[config.mk]
export PLATFORM = ihp-sg13g2
export DESIGN_NAME = morse_rx_flat
export DESIGN_NICKNAME = d
export VERILOG_FILES = /design/src/rtl/morse_rx_if.sv /design/src/rtl/morse_rx.sv /design/src/flat_wrapper.sv
export SDC_FILE = /design/constraint.sdc
export NUM_CORES = 1
export LEC_CHECK = 0
export BUFFER_PORTS_ARGS = -buffer_cell sg13g2_buf_2
export CAP_MARGIN = 20
export CORE_ASPECT_RATIO = 1.2
export CORE_MARGIN = 30
export CORE_UTILIZATION = 53
export DETAILED_ROUTE_END_ITERATION = 6
export GPL_ROUTABILITY_DRIVEN = 0
export PLACE_DENSITY = 0.74
export SETUP_SLACK_MARGIN = 0.05
export SLEW_MARGIN = 10
export SYNTH_ARGS = -nofsm -noshare
export SYNTH_HDL_FRONTEND = slang
export SYNTH_SLANG_ARGS = --single-unit
[constraint.sdc]
create_clock -name ClockIn -period 1.1 [get_ports ClockIn]
set_clock_uncertainty 0.1 [all_clocks]
set_input_delay 0.11 -clock ClockIn [delete_from_list [all_inputs] [get_ports ClockIn]]
set_output_delay 0.11 -clock ClockIn [all_outputs]
set_load 0.02 [all_outputs]
[src/rtl/morse_rx_if.sv]
// rtl/morse_rx_if.sv - strobe/data input pair and decode results of the Morse receiver
interface morse_rx_if;
  logic       Arm;
  logic       DotDashIn;
  logic       NewBitIn;
  logic [2:0] Letter;
  logic       Valid;
  logic       Error;
  logic [1:0] ErrCode;
  logic       Busy;
  logic [3:0] BitCount;

  modport master (
    output Arm, DotDashIn, NewBitIn,
    input  Letter, Valid, Error, ErrCode, Busy, BitCount
  );

  modport slave (
    input  Arm, DotDashIn, NewBitIn,
    output Letter, Valid, Error, ErrCode, Busy, BitCount
  );
endinterface

[src/rtl/morse_rx.sv]
// rtl/morse_rx.sv - captures a 12-bit flash frame and decodes it to a 3-bit letter code
module morse_rx #(
  parameter int CLOCK_FREQUENCY = 500
) (
  input  logic        ClockIn,
  input  logic        Reset,
  morse_rx_if.slave   bus
);

  localparam int TW = $clog2(CLOCK_FREQUENCY) + 1;
  localparam logic [TW-1:0] TIMER_LOAD = TW'(CLOCK_FREQUENCY);

  typedef enum logic [1:0] {IDLE, CAPTURE, DECODE} state_t;

  state_t        state;
  logic [11:0]   shift;
  logic [TW-1:0] timer;
  logic [2:0]    code;
  logic          hit;

  always_comb begin
    code = 3'd0;
    hit  = 1'b1;
    case (shift)
      12'b101110000000: code = 3'd0;
      12'b111010101000: code = 3'd1;
      12'b111010111010: code = 3'd2;
      12'b111010100000: code = 3'd3;
      12'b100000000000: code = 3'd4;
      12'b010101110100: code = 3'd5;
      12'b111011101000: code = 3'd6;
      12'b101010100000: code = 3'd7;
      default:          hit  = 1'b0;
    endcase
  end

  assign bus.Busy = (state == CAPTURE) || (state == DECODE);

  always_ff @(posedge ClockIn or negedge Reset) begin
    if (!Reset) begin
      state        <= IDLE;
      shift        <= '0;
      timer        <= '0;
      bus.Letter   <= 3'd0;
      bus.Valid    <= 1'b0;
      bus.Error    <= 1'b0;
      bus.ErrCode  <= 2'b00;
      bus.BitCount <= 4'd0;
    end else begin
      bus.Valid <= 1'b0;
      bus.Error <= 1'b0;
      case (state)
        IDLE, CAPTURE: begin
          // Arm restarts the frame and swallows any strobe in the same cycle
          if (bus.Arm) begin
            shift        <= '0;
            bus.BitCount <= 4'd0;
            timer        <= TIMER_LOAD;
            state        <= CAPTURE;
          end else if (state == CAPTURE) begin
            if (bus.NewBitIn) begin
              shift        <= {shift[10:0], bus.DotDashIn};
              bus.BitCount <= bus.BitCount + 4'd1;
              timer        <= TIMER_LOAD;
              if (bus.BitCount == 4'd11)
                state <= DECODE;
            end else if (timer == TW'(1)) begin
              timer        <= '0;
              bus.Error    <= 1'b1;
              bus.ErrCode  <= 2'b10;
              bus.BitCount <= 4'd0;
              state        <= IDLE;
            end else begin
              timer <= timer - TW'(1);
            end
          end
        end
        DECODE: begin
          if (hit) begin
            bus.Valid   <= 1'b1;
            bus.Letter  <= code;
            bus.ErrCode <= 2'b00;
          end else begin
            bus.Error   <= 1'b1;
            bus.ErrCode <= 2'b01;
          end
          state <= IDLE;
        end
        default: state <= IDLE;
      endcase
    end
  end

endmodule

[src/flat_wrapper.sv]
// flat-port wrapper written by rule: the top's interface ports become plain ports
module morse_rx_flat 
#(
  parameter int CLOCK_FREQUENCY = 500
)
  (ClockIn, Reset, bus_Arm, bus_DotDashIn, bus_NewBitIn, bus_Letter, bus_Valid, bus_Error, bus_ErrCode, bus_Busy, bus_BitCount);
  morse_rx_if bus_i ();
  input  logic ClockIn;
  input  logic Reset;
  input wire logic [$bits(bus_i.Arm)-1:0] bus_Arm;
  input wire logic [$bits(bus_i.DotDashIn)-1:0] bus_DotDashIn;
  input wire logic [$bits(bus_i.NewBitIn)-1:0] bus_NewBitIn;
  output wire logic [$bits(bus_i.Letter)-1:0] bus_Letter;
  output wire logic [$bits(bus_i.Valid)-1:0] bus_Valid;
  output wire logic [$bits(bus_i.Error)-1:0] bus_Error;
  output wire logic [$bits(bus_i.ErrCode)-1:0] bus_ErrCode;
  output wire logic [$bits(bus_i.Busy)-1:0] bus_Busy;
  output wire logic [$bits(bus_i.BitCount)-1:0] bus_BitCount;
  assign bus_i.Arm = bus_Arm;
  assign bus_i.DotDashIn = bus_DotDashIn;
  assign bus_i.NewBitIn = bus_NewBitIn;
  assign bus_Letter = bus_i.Letter;
  assign bus_Valid = bus_i.Valid;
  assign bus_Error = bus_i.Error;
  assign bus_ErrCode = bus_i.ErrCode;
  assign bus_Busy = bus_i.Busy;
  assign bus_BitCount = bus_i.BitCount;
  morse_rx #(.CLOCK_FREQUENCY(CLOCK_FREQUENCY)) u_core (.ClockIn(ClockIn), .Reset(Reset), .bus(bus_i));
endmodule
==> results by group, run 1 <==
Outcome
  – Status: finished with violations
  – Failing checks: negative setup slack

Timing
  – Final Cycle Share: 117%
  – Slew Limit Fails: 0
  – Period minus WS final: ~1300 ps
  – Final TNS setup: -1490 ps
  – Final Hold Vio Count: 0
  – Setup-failing EPs final: 12
  – Pins over their fanout limit: 0
  – Worst Hold Margin: around 30 ps
  – Max Fclk: 0.779 GHz
  – Relative slew margins: between 90% and 100%
  – RSZ-0062 raised after global routing: true
  – Measured slew at the worst slew-check pin: about 230 ps
  – Slack of the critical path: -184 ps

Drt
  – Routed length per placed instance: ~22 um
  – Antenna Nets Post-Route: 0
  – Remaining DRCs: 0
  – Pre-Repair DR Iteration Count: 4
  – Total wire length: 6940 um
  – Vias post-DR: roughly 1800
  – DR vias/cell: 5.91
  – Iteration-0 DRC count of the detailed router: roughly 110

Clocking
  – Num CTS Buffers: 9
  – Clock Tree Root: buf_4
  – CTS tree: done
  – CTS HTree Levels: 3
  – Clock Sinks: 35
  – Worst-path clk slew: 40 ps
  – Clk buf depth: 2
  – Worst-Skew Late Latency: between 200 and 250 ps

Power
  – Pwr dens: 624 nW/um2
  – P_leak: 128 nW
  – Maximum VDD drop: between 0.003 and 0.004 V

Cells and area
  – Commonest non-fill, non-tap cells in the layout: 70 x buf_1, 26 x inv_1, 26 x buf_2
  – ANT cells: 0
  – Fin nets: between 300 and 400
  – Fin area: 4440 um2
  – Most common cell after layout, fill and taps aside: buf_1
  – Area Growth Syn to Fin: 34.2%
  – FILL cells: about 250
  – Share of layout cells above drive strength 1: 26.9%

Synth
  – Netlist Area Pre-Place: ~3300 um2
  – Number of distinct library cells after synthesis: 33
  – Mapped Nets: roughly 200
  – #FFs+latches synth: 35
  – Sequential fraction of the synthesis area: about 52%
  – Number of synthesis warnings: 1
  – Post-synthesis cell count: slightly below 200
  – Mean Syn Cell Area: ~17 um2
  – Top FF cell, synth: dfrbpq_1

Placement
  – Placement-stage cell area: around 3800 um2
  – Post-DP HPWL: 4730 um
  – Number of port buffers: 16

Die
  – Initial Util: approximately 56%
  – Core footprint: approximately 6000 um2
  – Tap Count: 0
  – Die area: slightly below 20000 um2
  – Die X: ~130 um
  – Io pins: 17
  – Row cnt: 22
  – Die height: between 100 and 150 um

Global routing
  – Aggregate global routing overflow: 0
  – Largest net degree at the start of global routing: 9
  – Vias in the first global route: between 1500 and 2000
  – GRT Overall Usage: 4.68%
  – Global-route wire length before repair: roughly 10000 um
  – Initial antenna violation count: 0

Worst setup path
  – Crit path buffers/inverters: 2
  – Slowest-stage cell, CP: nand4_1
  – Critical path startpoint category: flop
  – Max FO, Critical Path: 4
  – Max incr delay on CP: 210 ps
  – Cell Chain, Critical Path: nand3b_1 -> buf_4 -> buf_2 -> nor2_2 -> a22oi_1 -> nand4_1 -> nand2b_2 -> mux2_1
  – Type of the worst setup path: reg2reg
  – Crit. End Element: flop
  – Worst EP required: between 1000 and 1500 ps
  – Arr. time, crit path: around 1300 ps
  – Top cell family by delay on the critical path: simple AND/OR/NAND/NOR gates

Hold path
  – Worst min path class: in2async

Flow run
  – Max Cap Viol: 0
-- repair_timing --
action	4_1_cts	5_1_grt
gates resized for setup	11	25
pin swaps	15	20
hold endpoints to repair	1	0
setup buffers	15	20
hold buffers	1	0
endpoints found under the setup margin	17	29
-- worst paths after layout --
check                                       from                     to  slack, ps  cells after the start
max                              u_core.shift[4]   u_core.bus.Letter[0]       -180                      8
max reg2reg                      u_core.shift[4]   u_core.bus.Letter[0]       -180                      8
min                                        Reset        u_core.timer[2]         30                      1
max in group asynchronous                  Reset        u_core.timer[9]        570                      2
min in group ClockIn                     bus_Arm        u_core.timer[0]         80                      3
min reg2reg                u_core.bus.ErrCode[0]  u_core.bus.ErrCode[0]        200                      2
-- Yosys cell counts (3+ instances only) --
library cell / instances / area [um2]
a22oi_1: 16 / 174
inv_1: 22 / 120
buf_1: 3 / 21.8
nand3_1: 8 / 72.6
xnor2_1: 3 / 43.5
nand2_1: 15 / 109
nor3_1: 8 / 72.6
nor4_2: 5 / 109
nand2b_1: 9 / 81.6
o21ai_1: 7 / 63.5
nor2b_1: 3 / 27.2
nand4_1: 3 / 32.7
dfrbpq_1: 35 / 1710
a21oi_1: 13 / 118
or4_1: 3 / 43.5
or2_1: 4 / 36.3
a21o_1: 3 / 38.1
nor2_1: 14 / 102
-- kinds of logic (layout without fill, tap and decap cells) --
| logic type | count (synthesis) | in the layout | share of synthesized area, % |
|---|---|---|---|
| and+or+nand+nor | 86 | 86 | 26.1 |
| xor gates and xnor gates | 5 | 5 | 2.19 |
| AOI/OAI and AO/OA | 40 | 40 | 12.3 |
| buffers and inverters | 28 | 141 | 6.52 |
| DFF | 35 | 35 | 51.8 |
| muxes | 2 | 2 | 1.10 |
-- sequential cells by signal, indices dropped and copies added, names as in the netlist --
register,cells
u_core.bus.Error,1
u_core.bus.ErrCode,2
u_core.bus.Valid,1
u_core.state,2
u_core.shift,12
u_core.bus.BitCount,4
u_core.bus.Letter,3
u_core.timer,10
-- cell type report --
| type | count | area, um2 | share of cell area (%) |
|---|---|---|---|
| inverters | 22 | 125 | 2.82 |
| repair buffers | 103 | 947 | 21.3 |
| clock buffers | 11 | 145 | 3.27 |
| multi-input cells | 133 | 1470 | 33.0 |
| clock inverters | 5 | 27.2 | 0.612 |
| flip-flops and latches | 35 | 1730 | 39.0 |
-- routing by layer --
layer	track usage [%]	wire length, um	up-vias
Metal1	-	-	931
Metal5	0	0	-
Metal3	6.17	2430	63
Metal2	13.1	4190	833
Metal4	0.235	315	0
-- metrics by stage --
stage / worst slack, ps / power [mW] / util (%) / cells
after floorplan: -43.6 / 1.97 / - / 196
after global placement: -59.1 / 2.08 / 64.4 / 263
after detailed placement: -165 / 2.10 / 64.4 / 263
after CTS: -132 / 2.75 / 69.8 / 293
after global routing: -258 / 2.87 / 74.7 / 309
final: -184 / 2.77 / 74.7 / 309
-- where the power goes --
part / total [mW] / switching [mW] / internal (mW)
clock: 0.653 / 0.319 / 0.334
combinational: 0.305 / 0.184 / 0.121
sequential: 1.81 / 0.0430 / 1.77
Note: power is estimated with default switching activity, not from simulation.
==> run 2, diff against run 1 <==
--- a/config.mk
+++ b/config.mk
@@ -7,7 +7,6 @@
 export LEC_CHECK = 0
 export BUFFER_PORTS_ARGS = -buffer_cell sg13g2_buf_2
 export CAP_MARGIN = 20
-export CORE_ASPECT_RATIO = 1.2
 export CORE_MARGIN = 30
 export CORE_UTILIZATION = 53
 export DETAILED_ROUTE_END_ITERATION = 6
==> results by group, run 2 (synthesis results as in run 1) <==
Global routing
  – Initial antenna violation count: 0 (unchanged)
  – Largest net degree at the start of global routing: 9 (unchanged)
  – Global-route wire length before repair: 10400 um (about the same)
  – Aggregate global routing overflow: 0 (unchanged)
  – Vias in the first global route: 1724 (was 1768)
  – GRT Overall Usage: 4.63% (was 4.68%)

Cells and area
  – Area Growth Syn to Fin: 29.3% (was 34.2%)
  – ANT cells: 0 (unchanged)
  – Non-Filler Instances: 299 (was 309)
  – FF/Latch Area: 1730 um2 (about the same)
  – Biggest register: u_core.shift (unchanged)
  – Fin nets: 299 (was 309)
  – Multi-input gate area: 1420 um2 (was 1470 um2)
  – Commonest non-fill, non-tap cells in the layout: 65 x buf_1, 26 x inv_1, 24 x dfrbpq_1 (was 70 x buf_1, 26 x inv_1, 26 x buf_2)
  – FILL cells: 277 (was 248)
  – Max reg flops: 12 (unchanged)
  – Fin area: 4280 um2 (was 4440 um2)
  – Top Registers: u_core.shift: 12 flops, u_core.timer: 10 flops, u_core.bus.BitCount: 4 flops (unchanged)
  – Share of layout cells above drive strength 1: 24.1% (was 26.9%)
  – Most common cell after layout, fill and taps aside: buf_1 (unchanged)

Worst setup path
  – Type of the worst setup path: reg2reg (unchanged)
  – Crit path buffers/inverters: 0 (was 2)
  – Worst EP required: 1100 ps (was 1110 ps)
  – Crit. End Element: flop (unchanged)
  – Critical path startpoint category: flop (unchanged)
  – Slowest-stage cell, CP: or4_1 (was nand4_1)
  – Cell Chain, Critical Path: or4_1 -> nor3_1 -> o21ai_1 -> nand4_1 -> nand2b_2 -> mux2_1 (was nand3b_1 -> buf_4 -> buf_2 -> nor2_2 -> a22oi_1 -> nand4_1 -> nand2b_2 -> mux2_1)
  – Max incr delay on CP: 290 ps (was 210 ps)
  – Arr. time, crit path: 1240 ps (was 1290 ps)
  – Max FO, Critical Path: 6 (was 4)
  – Top cell family by delay on the critical path: simple AND/OR/NAND/NOR gates (unchanged)

Drt
  – DR vias/cell: 6.06 (was 5.91)
  – Pre-Repair DR Iteration Count: 4 (unchanged)
  – Antenna Nets Post-Route: 0 (unchanged)
  – Iteration-0 DRC count of the detailed router: 158 (was 108)
  – Total wire length: 6770 um (was 6940 um)
  – Vias post-DR: 1811 (was 1827)
  – Remaining DRCs: 0 (unchanged)
  – Routed length per placed instance: 22.7 um (was 22.5 um)

Die
  – Row cnt: 20 (was 22)
  – Die X: 139 um (was 132 um)
  – Core footprint: 5950 um2 (about the same)
  – Die height: 139 um (was 147 um)
  – Die area: 19300 um2 (was 19400 um2)
  – Tap Count: 0 (unchanged)
  – Io pins: 17 (unchanged)
  – Initial Util: 55.6% (was 55.7%)

Clocking
  – Num CTS Buffers: 9 (unchanged)
  – Clock Tree Root: buf_4 (unchanged)
  – Clock Sinks: 35 (unchanged)
  – CTS tree: done (unchanged)
  – Worst-path clk slew: 40 ps (about the same)
  – CTS HTree Levels: 3 (unchanged)
  – Worst-Skew Late Latency: 220 ps (about the same)
  – Clk buf depth: 2 (unchanged)

Timing
  – Slew Limit Fails: 0 (unchanged)
  – Measured slew at the worst slew-check pin: 231 ps (was 230 ps)
  – Final Cycle Share: 113% (was 117%)
  – Pins over their fanout limit: 0 (unchanged)
  – Max Fclk: 0.807 GHz (was 0.779 GHz)
  – Period minus WS final: 1240 ps (was 1280 ps)
  – RSZ-0062 raised after global routing: true (unchanged)
  – Relative slew margins: 90.8% (about the same)
  – Final Hold Vio Count: 0 (unchanged)
  – Setup-failing EPs final: 12 (unchanged)
  – Slack of the critical path: -139 ps (was -184 ps)

Power
  – Pwr Total: 2.75 mW (was 2.77 mW)
  – Sequential share of power: 66.3% (was 65.4%)
  – Int Pwr: 2.22 mW (was 2.23 mW)
  – Pwr dens: 642 nW/um2 (was 624 nW/um2)
  – P_leak: 132 nW (was 128 nW)
  – Clock power share: 23.5% (about the same)
  – Maximum VDD drop: 0.00796 V (was 0.00339 V)
  – Switch Pwr: 0.530 mW (was 0.546 mW)
  – Switch share: 19.3% (was 19.7%)
  – Gate power share: 10.2% (was 11.0%)

Hold path
  – Worst min path class: in2async (unchanged)

Flow run
  – Max Cap Viol: 0 (unchanged)

Outcome
  – Failing checks: negative setup slack (unchanged)
  – Status: finished with violations (unchanged)

Placement
  – Number of port buffers: 16 (unchanged)
  – Placement-stage cell area: 3800 um2 (was 3830 um2)
  – Placed insts: 262 (was 263)
  – Pre-CTS WS: -107 ps (was -165 ps)
  – Post-DP HPWL: 4780 um (was 4730 um)
run 2: area by class of cell:
type / count / area share [%]
flip-flops and latches: 35 / 40.5
clock inverters: 5 / 0.636
repair buffers: 93 / 19.2
clock buffers: 11 / 3.39
inverters: 22 / 3.09
multi-input cells: 133 / 33.1
run 2: worst register-to-register path, stage delays in order (launching register included):
cell and delay, ps:
dfrbpq_2 190, or4_1 290, nor3_1 120, o21ai_1 110, nand4_1 100, nand2b_2 80
mux2_1 140
run 2: timing repair:
action,in CTS,in global routing
endpoints found under the setup margin,22,28
hold buffers,1,0
setup buffers,10,11
pin swaps,10,11
gates resized for setup,13,16
hold endpoints to repair,1,0
gates cloned,0,0
run 2: per-stage QoR:
step | util, % | hold slack [ps] | setup TNS, ps
CTS | 69.1 | 26.9 | -917
detailed placement | 63.9 | 186 | -831
floorplan | - | 91.3 | -101
global route | 71.9 | 18.6 | -2050
global placement | 63.9 | 178 | -334
finish | 71.9 | 29.7 | -1090
run 2: per-layer routing:
metal | global-route usage, % | share of wire, % | wire, um | vias up
Metal5 | 0 | 0 | 0 | -
Metal4 | 0.0697 | 6.8 | 459 | 0
Metal3 | 6.94 | 40 | 2680 | 85
Metal2 | 12.1 | 54 | 3640 | 816
Metal1 | - | - | - | 910
run 2: power by group through the flow:
stage | sequential (mW) | clock (mW) | combinational, mW
after global placement | 1.83 | 0 | 0.245
final | 1.82 | 0.646 | 0.280
after detailed placement | 1.84 | 0 | 0.259
after floorplan | 1.87 | 0 | 0.100
after CTS | 1.82 | 0.654 | 0.271
after global routing | 1.83 | 0.709 | 0.304
run 2: path summary, 6_finish.rpt:
kind | start | depth (start not counted) | to | slack, ps
max reg2reg | u_core.shift[1] | 6 | u_core.bus.Letter[0] | -140
max | u_core.shift[1] | 6 | u_core.bus.Letter[0] | -140
min reg2reg | u_core.bus.ErrCode[1] | 2 | u_core.bus.ErrCode[1] | 200
min in group ClockIn | bus_NewBitIn | 4 | u_core.timer[0] | 70
max in group asynchronous | Reset | 2 | u_core.shift[9] | 570
min | Reset | 1 | u_core.bus.BitCount[2] | 30
==> run 3, diff against run 2 <==
--- a/config.mk
+++ b/config.mk
@@ -7,12 +7,13 @@
 export LEC_CHECK = 0
 export BUFFER_PORTS_ARGS = -buffer_cell sg13g2_buf_2
 export CAP_MARGIN = 20
-export CORE_MARGIN = 30
+export CORE_MARGIN = 25
 export CORE_UTILIZATION = 53
 export DETAILED_ROUTE_END_ITERATION = 6
 export GPL_ROUTABILITY_DRIVEN = 0
 export PLACE_DENSITY = 0.74
 export SETUP_SLACK_MARGIN = 0.05
+export SKIP_CTS_REPAIR_TIMING = 1
 export SLEW_MARGIN = 10
 export SYNTH_ARGS = -nofsm -noshare
 export SYNTH_HDL_FRONTEND = slang
==> results by group, run 3 (synthesis results as in run 1) <==
Outcome
  – Status: finished with violations (unchanged)
  – Failing checks: negative setup slack (unchanged)

Drt
  – Routed length per placed instance: 21.8 um (was 22.7 um)
  – Iteration-0 DRC count of the detailed router: 123 (was 158)
  – DR vias/cell: 6.05 (was 6.06)
  – Pre-Repair DR Iteration Count: 4 (unchanged)
  – Vias post-DR: 1791 (was 1811)
  – Remaining DRCs: 0 (unchanged)
  – Antenna Nets Post-Route: 0 (unchanged)
  – Total wire length: 6450 um (was 6770 um)

Die
  – Die X: 129 um (was 139 um)
  – Io pins: 17 (unchanged)
  – Initial Util: 56.0% (was 55.6%)
  – Row cnt: 20 (unchanged)
  – Tap Count: 0 (unchanged)
  – Die area: 16700 um2 (was 19300 um2)
  – Die height: 129 um (was 139 um)
  – Core footprint: 5910 um2 (was 5950 um2)

Timing
  – Final Cycle Share: 114% (was 113%)
  – RSZ-0062 raised after global routing: true (unchanged)
  – Slew Limit Fails: 0 (unchanged)
  – Pins over their fanout limit: 0 (unchanged)
  – Max Fclk: 0.798 GHz (was 0.807 GHz)
  – Final Hold Vio Count: 0 (unchanged)
  – Period minus WS final: 1250 ps (was 1240 ps)
  – Measured slew at the worst slew-check pin: 239 ps (was 231 ps)
  – Final TNS setup: -1600 ps (was -1090 ps)
  – Slack of the critical path: -153 ps (was -139 ps)
  – Relative slew margins: 90.5% (was 90.8%)
  – Setup-failing EPs final: 13 (was 12)
  – Worst Hold Margin: 108 ps (was 29.7 ps)

Power
  – Switch Pwr: 0.548 mW (was 0.530 mW)
  – P_leak: 131 nW (was 132 nW)
  – Gate power share: 10.8% (was 10.2%)
  – Switch share: 19.8% (was 19.3%)
  – Maximum VDD drop: 0.00639 V (was 0.00796 V)
  – Clock power share: 23.2% (was 23.5%)
  – Sequential share of power: 65.9% (was 66.3%)
  – Pwr dens: 650 nW/um2 (was 642 nW/um2)
  – Int Pwr: 2.22 mW (about the same)
  – Pwr Total: 2.77 mW (was 2.75 mW)

Global routing
  – Initial antenna violation count: 0 (unchanged)
  – Vias in the first global route: 1618 (was 1724)
  – Global-route wire length before repair: 9170 um (was 10400 um)
  – Largest net degree at the start of global routing: 9 (unchanged)
  – GRT Overall Usage: 4.95% (was 4.63%)
  – Aggregate global routing overflow: 0 (unchanged)

Cells and area
  – Post-layout util: 72.0% (was 71.9%)
  – FF/Latch Area: 1730 um2 (about the same)
  – Fin area: 4260 um2 (was 4280 um2)
  – Area Growth Syn to Fin: 28.6% (was 29.3%)
  – Multi-input gate area: 1430 um2 (was 1420 um2)
  – FILL cells: 264 (was 277)
  – Biggest register: u_core.shift (unchanged)
  – Max reg flops: 12 (unchanged)
  – Most common cell after layout, fill and taps aside: buf_1 (unchanged)
  – Commonest non-fill, non-tap cells in the layout: 62 x buf_1, 28 x dfrbpq_1, 26 x inv_1 (was 65 x buf_1, 26 x inv_1, 24 x dfrbpq_1)
  – ANT cells: 0 (unchanged)
  – Share of layout cells above drive strength 1: 23.3% (was 24.1%)
  – Top Registers: u_core.shift: 12 flops, u_core.timer: 10 flops, u_core.bus.BitCount: 4 flops (unchanged)
  – Fin nets: 296 (was 299)

Clocking
  – Num CTS Buffers: 9 (unchanged)
  – Clk buf depth: 2 (unchanged)
  – CTS tree: done (unchanged)
  – Worst-Skew Late Latency: 230 ps (was 220 ps)
  – CTS HTree Levels: 3 (unchanged)
  – Clock Sinks: 35 (unchanged)
  – Clock Tree Root: buf_4 (unchanged)
  – Worst-path clk slew: 40 ps (about the same)

Placement
  – Number of port buffers: 16 (unchanged)
  – Post-DP HPWL: 4330 um (was 4780 um)
  – Placement-stage cell area: 3810 um2 (was 3800 um2)

Worst setup path
  – R2R depth: 7 (was 6)
  – Max FO, Critical Path: 3 (was 6)
  – Arr. time, crit path: 1260 ps (was 1240 ps)
  – Worst EP required: 1110 ps (was 1100 ps)
  – Type of the worst setup path: reg2reg (unchanged)
  – Critical path startpoint category: flop (unchanged)
  – Crit. End Element: flop (unchanged)

Flow run
  – Max Cap Viol: 0 (unchanged)

Hold path
  – Worst min path class: in2reg (was in2async)
  – Hold path cells: 3
[run 3: changes by cell type in the layout (fill, tap and decap cells not counted), sizes merged]
| cell | change |
|---|---|
| buf | -4 |
| dlygate4sd3 | +1 |
[run 3: worst paths after layout]
kind | slack, ps | end | from
worst max-delay path | -150 | u_core.state[0] | u_core.timer[4]
worst max register to register | -150 | u_core.state[0] | u_core.timer[4]
min in group asynchronous | 370 | u_core.timer[1] | Reset
max in group asynchronous | 240 | u_core.bus.Letter[1] | Reset
worst min register to register | 200 | u_core.bus.ErrCode[0] | u_core.bus.ErrCode[0]
worst min-delay path | 110 | u_core.timer[0] | bus_Arm
[run 3: per-stage QoR]
stage / std cells / setup WS (ps)
2_1_floorplan: 196 / -43.6
3_3_place_gp: 262 / -48.5
3_5_place_dp: 262 / -119
4_1_cts: 278 / -168
5_1_grt: 296 / -218
6_report: 296 / -153
[run 3: layout make-up]
class	instances	share of cell area, %
timing repair buffer	90	18.8
clock buffer	11	3.41
inverter	22	2.94
sequential	35	40.6
clock inverter	5	0.639
multi-input combinational	133	33.7
[run 3: power groups by stage]
stage / registers (mW) / logic, mW / clock network, mW
floorplan: 1.87 / 0.100 / 0
global placement: 1.83 / 0.249 / 0
detailed placement: 1.83 / 0.259 / 0
CTS: 1.82 / 0.259 / 0.660
global route: 1.83 / 0.327 / 0.711
finish: 1.82 / 0.300 / 0.643
[run 3: critical path, stage by stage (launching register included)]
cell      delay, ps
dfrbpq_2        190
or2_1           120
nor4_2          170
nand3_1         180
buf_1           110
mux2_1          140
a21oi_2          90
nor2_2           40
[run 3: routing by layer]
metal   routed length [um]  part of all wire [%]  GRT usage, %  vias up
Metal4                 364                   5.6             0        0
Metal5                   0                     0             0        -
Metal2                3560                    55          12.8      820
Metal1                   -                     -             -      901
Metal3                2520                    39          7.64       70
